[config.mk]
export PLATFORM = asap7
export DESIGN_NAME = logic_ex_core
export DESIGN_NICKNAME = d
export VERILOG_FILES = /design/src/rtl/logic_ex_pkg.sv /design/src/rtl/logic_ex_gates.sv /design/src/rtl/logic_ex_core.sv
export SDC_FILE = /design/constraint.sdc
export NUM_CORES = 1
export LEC_CHECK = 0
export ABC_AREA = 1
export BUFFER_PORTS_ARGS = -buffer_cell BUFx2_ASAP7_75t_R
export CAP_MARGIN = 5
export CORE_MARGIN = 1
export CORE_UTILIZATION = 47
export CORNER = TC
export DETAILED_ROUTE_END_ITERATION = 10
export GPL_TIMING_DRIVEN = 0
export PLACE_DENSITY = 0.75
export SYNTH_ARGS = -nofsm -noshare
export SYNTH_HDL_FRONTEND = slang
export SYNTH_SLANG_ARGS = --single-unit
[constraint.sdc]
# times in ps, capacitances in fF
create_clock -name clk -period 185 [get_ports clk]
set_clock_uncertainty 5 [all_clocks]
set_input_delay 37 -clock clk [delete_from_list [all_inputs] [get_ports clk]]
set_output_delay 37 -clock clk [all_outputs]
set_load 2 [all_outputs]
[src/rtl/logic_ex_pkg.sv]
// Shared constants for the two-switch logic-gate demonstrator.
// LED bit positions are fixed by the board wiring.
package logic_ex_pkg;

  localparam int SW_W  = 2;
  localparam int LED_W = 4;

  localparam int LED_NOT = 0;
  localparam int LED_AND = 1;
  localparam int LED_OR  = 2;
  localparam int LED_XOR = 3;

endpackage

[src/rtl/logic_ex_gates.sv]
// Purely combinational switch-to-LED gate network.
// Each LED bit is a single 1-bit gate of the two switches.
module logic_ex_gates
  import logic_ex_pkg::*;
(
  input  logic [SW_W-1:0]  sw,
  output logic [LED_W-1:0] led
);

  always_comb begin
    led          = '0;
    led[LED_NOT] = ~sw[0];
    led[LED_AND] = sw[1] & sw[0];
    led[LED_OR]  = sw[1] | sw[0];
    led[LED_XOR] = sw[1] ^ sw[0];
  end

endmodule

[src/rtl/logic_ex_core.sv]
// Board-level gate demonstrator: combinational LEDs plus a registered
// observation path (LED copy, switch-change pulse, saturating change count).
module logic_ex_core
  import logic_ex_pkg::*;
#(
  parameter int CNT_W = 8
) (
  input  logic              clk,
  input  logic              rst_n,
  input  logic [SW_W-1:0]   SW,
  output logic [LED_W-1:0]  LED,
  output logic [LED_W-1:0]  led_q,
  output logic              sw_chg,
  output logic [CNT_W-1:0]  chg_cnt
);

  localparam logic [CNT_W-1:0] CNT_MAX = {CNT_W{1'b1}};

  logic [SW_W-1:0] sw_prev;

  logic_ex_gates u_gates (
    .sw  (SW),
    .led (LED)
  );

  always_ff @(posedge clk or negedge rst_n) begin
    if (!rst_n) begin
      led_q   <= '0;
      sw_prev <= '0;
      sw_chg  <= 1'b0;
    end else begin
      led_q   <= LED;
      sw_prev <= SW;
      sw_chg  <= (SW != sw_prev);
    end
  end

  // Counts registered change pulses, so it trails the switch change by two edges.
  always_ff @(posedge clk or negedge rst_n) begin
    if (!rst_n) begin
      chg_cnt <= '0;
    end else if (sw_chg && (chg_cnt != CNT_MAX)) begin
      chg_cnt <= chg_cnt + 1'b1;
    end
  end

endmodule

After elaboration in Yosys (flattened, before gate mapping)
Index checks and enable logic that the tools add are counted.
Storage, ports and cells
  register bits: 15
  output and inout port bits: 17
  word-level logic and storage cells: 12
Operators by class
  $add $sub $neg: 1
  equality and inequality tests: 2
  bitwise gates (word level): 4
  reductions and logical operators: 1
Operator list (number)
  adder 8 x 1 -> 8 bit (second input constant): 1
  inequality test 8 bit (second input constant): 1
  inequality test 2 bit: 1
  AND 1 bit: 1
  logical AND 1 bit: 1
  NOT 1 bit: 1
  OR 1 bit: 1
  XOR 1 bit: 1

Depth between registers and ports, before layout
Gate-level depths: netlist of run 1.
  word-level depth: 2
  mapped depth: 6
  depth with buffers taken out: 5

Cells and area by module
A second synthesis of run 1 with hierarchy kept.
Unflattened totals
  cells, all modules: 69
  area, all modules: 11.197 µm²
Modules (own cells, without submodules)
  logic_ex_core: instances 1, cells each 65, area each 10.775 µm²
  logic_ex_gates: instances 1, cells each 4, area each 0.423 µm²

Least setup slack after synthesis of run 1
OpenSTA, ideal clock, no wires.
  path type: register to register
  start: register chg_cnt[1]
  end: register chg_cnt[2]
  setup time: 21.5 ps
  arrival time: 175.9 ps
  data required time: 158.5 ps
  setup slack: -17.4 ps
  stages on the path, launching flop included: 6
  buffers on the path: 0
  period minus slack after synthesis: 202.4 ps
  path through: DFFASRHQNx1 > NOR2x2 > AND2x4 > AOI21x1 > NAND2x1 > NAND2x2
On the way
  word-level cells in the longest chain between the ends: 2
Ends and longest elaborated chain
  start, declared: line logic_ex_core.sv:14  | output logic [CNT_W-1:0] chg_cnt
  start signal, assigned: line logic_ex_core.sv:43  | chg_cnt <= chg_cnt + 1'b1;
  branches (longest 2 deep; another with adder 8 x 1 -> 8 bit)
Several ways; the timed one is not identified.
A chain may end at the register's enable or synchronous reset.

Worst setup path in the final report of run 1
  start: register chg_cnt[0]
  end: register chg_cnt[2]
Same word-level chain as after synthesis.

==> flow_summary.yaml, run 1 <==
floorplanning:
  ioPinCount: 21
  die_area_um2: 48.4
  initial_utilization: 0.484
  die_h_um: 6.96
  row_count: 18
  coreArea_um2: 23.9
  die_x_um: 6.96
power_and_ir_drop:
  power.density_nw_per_um2: 28600
  power.leakage_uw: 0.0128
  ir_worst_vdd_uv: 13600
run:
  maxCapViolCount: 0
clocking:
  clk-insertion-delay-late_ps: 43
  cts_tree: "built"
  cts_buffer_depth: 2
  cts_made_buffers: 3
  htreeDepth: 1
  clockRootBuffer: "BUFx2"
  clkSinkCount: 15
  clk_pin_slew_ps: 26
synthesis:
  ys_ff_latch: 15
  syn_area_per_cell_um2: 0.163
  synth_area_um2: 11.5
  ys_types: 21
  syn_inst: 71
  ys_warn_count: 1
  ys_seq_area_frac: 0.492
timing:
  setup_violations: 16
  maxSlewViolCount: 0
  tightest_slew_ps: 66.0
  rsz0062_at_grt: "yes"
  timing.fmax_mhz: 4800
  finalHoldViolations: 0
  final.setup.worst_slack_ps: -23.5
  setup_tns_ps: -231
  max-slew-margin-rel: 0.794
  post-route-period-util: 1.13
  min_period_ps: 208
drt:
  post-route-drc-count: 0
  routed_wl_um: 193
  wl_m2_um: 67
  wl_m4_um: 11
  first_pass_iters: 2
  antenna_left: 0
  drt_iter0_drc: 15
  avgRoutedWirePerCell_um: 1.16
  viasPerCell: 4.63
  wl_m3_um: 101
  num_vias: 773
finish:
  mostFrequentLayoutCell: "BUFx3"
  antenna_cells: 0
  fillCellCount: 125
  areaGrowthSynthToFinish_pct: 49.6
  design_area_um2: 17.3
  most-common-layout-cells: "BUFx3, BUFx2, DFFASRHQNx1, TIEHIx1, INVx1"
  drive_gt1_frac: 0.534
  nNetsFinal: 136
setup_path:
  start_kind: "flop"
  worst-path-max-fanout: 5
  cp.required_ps: 209
  crit_type: "flop to flop"
  arrival_ps: 232
  r2r_slack_ps: -23
  worst_setup_path_end_kind: "flop"
grt:
  grt_max_degree: 16
  grt_util_all_layers: 0.0550
  grt-ovfl-total: 0
  grt_pass1_vias: 818
  grt_pass1_wl_um: 332
placed_design:
  hpwlAfterDp_um: 142
  place_area_um2: 14.7
  gp_congestion: 0.479
  port_buffers: 20
run_status:
  status: "finished with violations"
  violations: "setup timing"
worst_hold_path:
  min_path_type: "primary input to asynchronous set/reset pin"
routing by layer:
metal | vias to the layer above | GRT usage | share of wire
M5 | 0 | 0.0322 | 0.057
M2 | 410 | 0.103 | 0.35
M6 | 0 | 0 | 0
M7 | - | 0 | 0
M3 | 30 | 0.115 | 0.52
M4 | 19 | 0.0204 | 0.057
M1 | 314 | - | -
timing repair:
action	in CTS	in global routing
endpoints found under the hold margin	17	0
pin swaps	8	3
cloned	0	0
gates resized for setup	17	2
setup buffers	12	7
hold buffers	3	0
setup endpoints to repair	16	17
cell type report:
| type | instances | area (um^2) | area share |
|---|---|---|---|
| plain buffers | 1 | 0.146 | 0.00844 |
| clock buffers | 4 | 0.292 | 0.0169 |
| inverters | 14 | 0.773 | 0.0447 |
| multi-input cells | 40 | 5.02 | 0.290 |
| flip-flops and latches | 15 | 5.69 | 0.329 |
| well taps | 36 | 1.05 | 0.0608 |
| tie cells | 15 | 0.656 | 0.0380 |
| repair buffers | 42 | 3.66 | 0.212 |
critical path, stage by stage (launching register included):
cell,delay (ps)
DFFASRHQNx1,77
NOR2x2,30
BUFx6f,24
XOR2x2,32
NAND2x1,13
NAND2x2,12
registers in the layout, indices dropped and copies added (netlist names):
name,flops
chg_cnt,8
led_q,4
sw_chg,1
sw_prev,2
report_power, final:
part | switching [uW] | leakage (uW) | internal (uW)
combinational | 135 | 0.00985 | 154
sequential | 28.5 | 0.00267 | 125
clock | 30.0 | 0.000273 | 22.0
Yosys cell counts:
cell type	count	area [um^2]
AND2x2	2	0.175
AND2x4	2	0.292
AO31x2	1	0.233
AOI21x1	5	0.583
BUFx4f	1	0.117
DFFASRHQNx1	15	5.69
INVx1	10	0.437
INVx2	3	0.175
INVx3	1	0.0729
NAND2x1	6	0.525
NAND2x2	2	0.292
NAND3x1	2	0.321
NOR2x1	5	0.437
NOR2x2	3	0.437
NOR3x1	3	0.481
OA21x2	1	0.102
OAI21x1	2	0.233
OR2x2	1	0.0875
TIEHIx1	1	0.0437
XOR2x1	1	0.175
XOR2x2	4	0.642
through the flow:
step / total power, uW / setup slack, ps / hold WS (ps) / utilization / instances
after global routing: 514 / -30.8 / 5.02 / 0.723 / 167
after detailed placement: 357 / -25.8 / 41.2 / 0.614 / 141
final: 494 / -23.5 / 4.58 / 0.723 / 167
after global placement: 353 / -21.6 / 41.1 / 0.614 / 141
after CTS: 473 / -25.8 / 4.60 / 0.694 / 160
after floorplan: 310 / -14.4 / 10.8 / - / 85
logic make-up (layout without fill, tap and decap cells):
group,after synthesis,in the layout,synth area share
and+or+nand+nor,26,26,0.264
buffers and inverters,15,61,0.0694
AOI/OAI and AO/OA,9,9,0.0997
xor gates and xnor gates,5,5,0.0707
DFF,15,15,0.492
other,1,15,0.00379
worst paths after layout:
| kind | from | end | depth (start not counted) |
|---|---|---|---|
| max in group asynchronous | rst_n | chg_cnt[1] | 2 |
| worst max-delay path | chg_cnt[0] | chg_cnt[2] | 5 |
| worst max register to register | chg_cnt[0] | chg_cnt[2] | 5 |
| worst min register to register | sw_prev[1] | sw_chg | 2 |
| worst min-delay path | rst_n | chg_cnt[6] | 2 |
| min in group clk | SW[1] | sw_prev[1] | 2 |
(Power assumes the default switching activity.)
==> inputs of run 2 (changes only) <==
--- a/config.mk
+++ b/config.mk
@@ -6,14 +6,14 @@
 export NUM_CORES = 1
 export LEC_CHECK = 0
 export ABC_AREA = 1
-export BUFFER_PORTS_ARGS = -buffer_cell BUFx2_ASAP7_75t_R
 export CAP_MARGIN = 5
 export CORE_MARGIN = 1
-export CORE_UTILIZATION = 47
+export CORE_UTILIZATION = 52
 export CORNER = TC
 export DETAILED_ROUTE_END_ITERATION = 10
+export DONT_BUFFER_PORTS = 1
 export GPL_TIMING_DRIVEN = 0
-export PLACE_DENSITY = 0.75
+export PLACE_DENSITY = 0.72
 export SYNTH_ARGS = -nofsm -noshare
 export SYNTH_HDL_FRONTEND = slang
 export SYNTH_SLANG_ARGS = --single-unit
==> run 2 against run 1 <==
Against the previous run: the flow still finishes with violations (setup timing); count of clock-buffer cells in the layout is the same; via count shrank 4.4%; utilization grew 2.9 points; fmax grew 3.6%; first-iteration DRC count shrank 53%; worst setup slack gained 7.3 ps; critical path depth is the same; cell count shrank 10%; die area shrank 6.9%; clock power shrank 2%; critical path type unchanged; largest power group unchanged.
==> flow_summary.yaml, run 2 (synthesis results as in run 1) <==
finish:
  largest_register_ff_count: 8
  postLayoutCoreUtil: 0.752
  register_area_um2: 5.69
  areaGrowthSynthToFinish_pct: 38.9
  regMostFlops: "chg_cnt"
  finalNonFillerCells: 150
  mostFrequentLayoutCell: "BUFx3"
  fillCellCount: 113
  antenna_cells: 0
  top_regs: "chg_cnt (8), led_q (4), sw_prev (2)"
  nNetsFinal: 121
  multiInputGateArea_um2: 5.02
  drive_gt1_frac: 0.483
  most-common-layout-cells: "BUFx3, DFFASRHQNx1, TIEHIx1"
clocking:
  cts_made_buffers: 3
  htreeDepth: 1
  clkSinkCount: 15
  clk_pin_slew_ps: 26
  cts_buffer_depth: 2
  clockRootBuffer: "BUFx2"
  cts_tree: "built"
  clk-insertion-delay-late_ps: 42
floorplanning:
  row_count: 17
  initial_utilization: 0.542
  die_x_um: 6.71
  coreArea_um2: 21.3
  die_area_um2: 45.1
  ioPinCount: 21
  die_h_um: 6.71
timing:
  finalHoldViolations: 0
  tightest_slew_ps: 63.4
  rsz0062_at_grt: "yes"
  post-route-period-util: 1.09
  max-slew-margin-rel: 0.802
  min_period_ps: 201
  final.setup.worst_slack_ps: -16.2
  setup_tns_ps: -146
  setup_violations: 13
  timing.fmax_mhz: 4970
  maxSlewViolCount: 0
placed_design:
  place_ws_ps: -26.2
  gp_congestion: 0.493
  place_inst: 119
  port_buffers: 0
  hpwlAfterDp_um: 133
drt:
  drt_iter0_drc: 7
  num_vias: 739
  first_pass_iters: 2
  post-route-drc-count: 0
  viasPerCell: 4.93
  routed_wl_um: 197
  antenna_left: 0
  avgRoutedWirePerCell_um: 1.31
run:
  maxCapViolCount: 0
power_and_ir_drop:
  power.density_nw_per_um2: 28700
  ir_worst_vdd_uv: 10800
  power_uw: 461
  power.leakage_uw: 0.0113
setup_path:
  worst-path-max-fanout: 3
  worst_setup_path_end_kind: "flop"
  arrival_ps: 225
  cp.required_ps: 209
  slowest_delay_ps: 71
  crit_type: "flop to flop"
  start_kind: "flop"
  critPathSlowestCell: "DFFASRHQNx1"
  path_cells: "NOR2x1 -> BUFx3 -> NAND2x1 -> NAND3x1 -> AND2x2"
grt:
  grt-ovfl-total: 0
  grt_pass1_wl_um: 310
  grt_pass1_vias: 714
  grt_util_all_layers: 0.0583
  grt_max_degree: 16
worst_hold_path:
  min_path_type: "primary input to asynchronous set/reset pin"
run_status:
  status: "finished with violations"
  violations: "setup timing"
## run 2: critical path, delay by kind of cell (launching register included)
| family | cells | cell delay (ps) |
|---|---|---|
| flip-flops | 1 | 71 |
| buffers and inverters | 1 | 24 |
| AND/OR/NAND/NOR | 4 | 88 |
## run 2: metrics by stage
stage	cell area [um^2]	hold WS (ps)
3_3_place_gp	13.2	11.1
3_5_place_dp	13.2	11.1
5_1_grt	16.0	5.45
6_report	16.0	5.71
2_1_floorplan	12.2	10.8
4_1_cts	15.1	0.301
## run 2: worst paths after layout
check / cells after the start / to / slack, ps / start
setup / recovery: 5 / chg_cnt[3] / -16 / chg_cnt[5]
max in group asynchronous: 2 / chg_cnt[4] / 150 / rst_n
setup reg to reg: 5 / chg_cnt[3] / -16 / chg_cnt[5]
hold reg to reg: 2 / sw_chg / 65 / sw_prev[0]
hold / removal: 2 / sw_prev[1] / 6 / rst_n
min in group clk: 2 / sw_prev[0] / 8 / SW[0]
## run 2: final cells by class
| type | instances | area share |
|---|---|---|
| Buffer | 1 | 0.00909 |
| Clock buffer | 4 | 0.0182 |
| Inverter | 14 | 0.0564 |
| Multi-Input combinational cell | 40 | 0.313 |
| Sequential cell | 15 | 0.355 |
| Tap cell | 34 | 0.0618 |
| Tie cell | 15 | 0.0409 |
| Timing Repair Buffer | 27 | 0.146 |
## run 2: timing repair
action                                  in CTS  in global routing
pin swaps                                    8                 11
hold buffers                                 6                  3
endpoints found under the setup margin      12                 14
endpoints found under the hold margin       21                  2
gates resized for setup                     11                  5
setup buffers                               11                  7
## run 2: where the power goes
group          leakage (uW)  switching [uW]  internal (uW)
registers           0.00267            22.3            125
logic               0.00840             141            122
clock network      0.000273            29.1           22.0
## run 2: layer usage
layer  global-route usage  wire length (um)
M5                 0.0338                16
M3                  0.120               100
M6                      0                 0
M7                      0                 0
M2                  0.106                61
M4                 0.0282                18
==> inputs of run 3 (changes only) <==
--- a/config.mk
+++ b/config.mk
@@ -14,6 +14,7 @@
 export DONT_BUFFER_PORTS = 1
 export GPL_TIMING_DRIVEN = 0
 export PLACE_DENSITY = 0.72
+export SKIP_LAST_GASP = 1
 export SYNTH_ARGS = -nofsm -noshare
 export SYNTH_HDL_FRONTEND = slang
 export SYNTH_SLANG_ARGS = --single-unit
==> run 3 against run 2 <==
Against the previous run: the run still ends with setup timing unresolved; sequential cell count unchanged; register-to-register slack about the same; first-iteration DRC count up 71%; critical endpoint is now chg_cnt[2]; routed wire length down 1.5%; non-clock buffer count down 1; sequential share of layout area up 0.26 points; fmax up 0.25%; power down 1.5%; largest power group unchanged.
==> flow_summary.yaml, run 3 (synthesis results as in run 1) <==
timing:
  timing.fmax_mhz: 4980
  max-slew-margin-rel: 0.801
  final.setup.worst_slack_ps: -15.7
  post-route-period-util: 1.08
  maxSlewViolCount: 0
  setup_violations: 13
  finalHoldViolations: 0
  min_period_ps: 201
  rsz0062_at_grt: "yes"
  tightest_slew_ps: 63.8
finish:
  design_area_um2: 15.9
  areaGrowthSynthToFinish_pct: 37.9
  finalNonFillerCells: 149
  nNetsFinal: 120
  fillCellCount: 114
  drive_gt1_frac: 0.478
  most-common-layout-cells: "DFFASRHQNx1, TIEHIx1, BUFx3"
  regMostFlops: "chg_cnt"
  top_regs: "chg_cnt (8), led_q (4), sw_prev (2)"
  largest_register_ff_count: 8
  antenna_cells: 0
  postLayoutCoreUtil: 0.747
setup_path:
  arrival_ps: 224
  cp.required_ps: 208
  worst-path-max-fanout: 5
  critPathSlowestCell: "DFFASRHQNx1"
  crit_type: "flop to flop"
  critPathBufInv: 0
  crit_family: "simple AND/OR/NAND/NOR gates"
  start_kind: "flop"
  worst_setup_path_end_kind: "flop"
  slowest_delay_ps: 72
  path_cells: "NOR2x2 -> AND2x4 -> AOI21x1 -> NAND2x1 -> NAND2x2"
grt:
  grtUsagem4: 0.0282
  grt-ovfl-total: 0
  grt_max_degree: 16
  use_m2: 0.106
  grt-busiest-layer: "M3"
  grt_pass1_vias: 715
  grt_pass1_wl_um: 310
  grt_util_all_layers: 0.0583
  grt_use_m3: 0.120
clocking:
  clk-insertion-delay-late_ps: 42
  clkSinkCount: 15
  cts_buffer_depth: 2
  htreeDepth: 1
  clk_pin_slew_ps: 26
  cts_made_buffers: 3
  clockRootBuffer: "BUFx2"
  cts_tree: "built"
placed_design:
  place_area_um2: 13.2
  port_buffers: 0
  hpwlAfterDp_um: 133
  gp_congestion: 0.493
  place_inst: 119
drt:
  antenna_left: 0
  routed_wl_um: 194
  first_pass_iters: 2
  wl_m3_um: 98
  wl_m4_um: 18
  post-route-drc-count: 0
  wl_m2_um: 60
  num_vias: 734
  avgRoutedWirePerCell_um: 1.30
  drt_iter0_drc: 12
  viasPerCell: 4.93
floorplanning:
  ioPinCount: 21
  die_h_um: 6.71
  die_area_um2: 45.1
  initial_utilization: 0.542
  die_x_um: 6.71
  coreArea_um2: 21.3
  row_count: 17
power_and_ir_drop:
  ir_worst_vdd_uv: 10700
  power.leakage_uw: 0.0111
  power.density_nw_per_um2: 28500
run_status:
  status: "finished with violations"
  violations: "setup timing"
run:
  maxCapViolCount: 0
worst_hold_path:
  min_path_type: "primary input to asynchronous set/reset pin"
run 3: cell count changes in the layout (fill, tap and decap cells not counted):
cell   delta
BUFx3     -1
INVx2     +1
INVx4     -1
run 3: per-stage QoR:
stage                     worst slack [ps]  total power [uW]  setup TNS (ps)  hold slack [ps]
after floorplan                      -14.4               310           -50.1             10.8
after global placement               -23.9               321            -111             11.1
after detailed placement             -26.2               325            -131             11.1
after CTS                            -18.4               431            -120            0.301
after global routing                 -23.1               472            -223             5.45
final                                -15.7               454            -136             6.03
run 3: final cells by class:
type | count | area [um^2] | share of cell area
Tap cell | 34 | 0.991 | 0.0623
Multi-Input combinational cell | 40 | 5.02 | 0.315
Tie cell | 15 | 0.656 | 0.0412
Sequential cell | 15 | 5.69 | 0.357
Inverter | 14 | 0.875 | 0.0549
Timing Repair Buffer | 26 | 2.26 | 0.142
Buffer | 1 | 0.146 | 0.00916
Clock buffer | 4 | 0.292 | 0.0183
run 3: timing repair:
item | in CTS | in global routing
hold buffers | 6 | 3
pin swaps | 6 | 10
endpoints found under the setup margin | 12 | 14
resized for setup | 11 | 3
endpoints found under the hold margin | 21 | 2
setup buffers | 11 | 6
run 3: worst register-to-register path: cells and delay by family (launching register included):
kind / cells / stage delay, ps
simple gates: 4 / 87
flops: 1 / 72
compound gates: 1 / 23
run 3: worst paths after layout:
check	cells after the start	from	end	slack, ps
hold reg to reg	2	sw_prev[0]	sw_chg	64
max in group asynchronous	2	rst_n	chg_cnt[4]	149
setup reg to reg	5	chg_cnt[1]	chg_cnt[2]	-16
setup / recovery	5	chg_cnt[1]	chg_cnt[2]	-16
min in group clk	2	SW[0]	sw_prev[0]	9
hold / removal	2	rst_n	chg_cnt[2]	6
run 3: power breakdown:
group,switching (uW),total [uW],internal (uW)
registers,22.2,147,125
logic,138,256,118
clock network,29.0,51.0,22.0
total,190,454,265
run 3: routing by layer:
metal | vias to the layer above | part of all wire
M7 | - | 0
M6 | 0 | 0
M5 | 0 | 0.082
M4 | 17 | 0.093
M3 | 42 | 0.51
M2 | 393 | 0.31
M1 | 282 | -
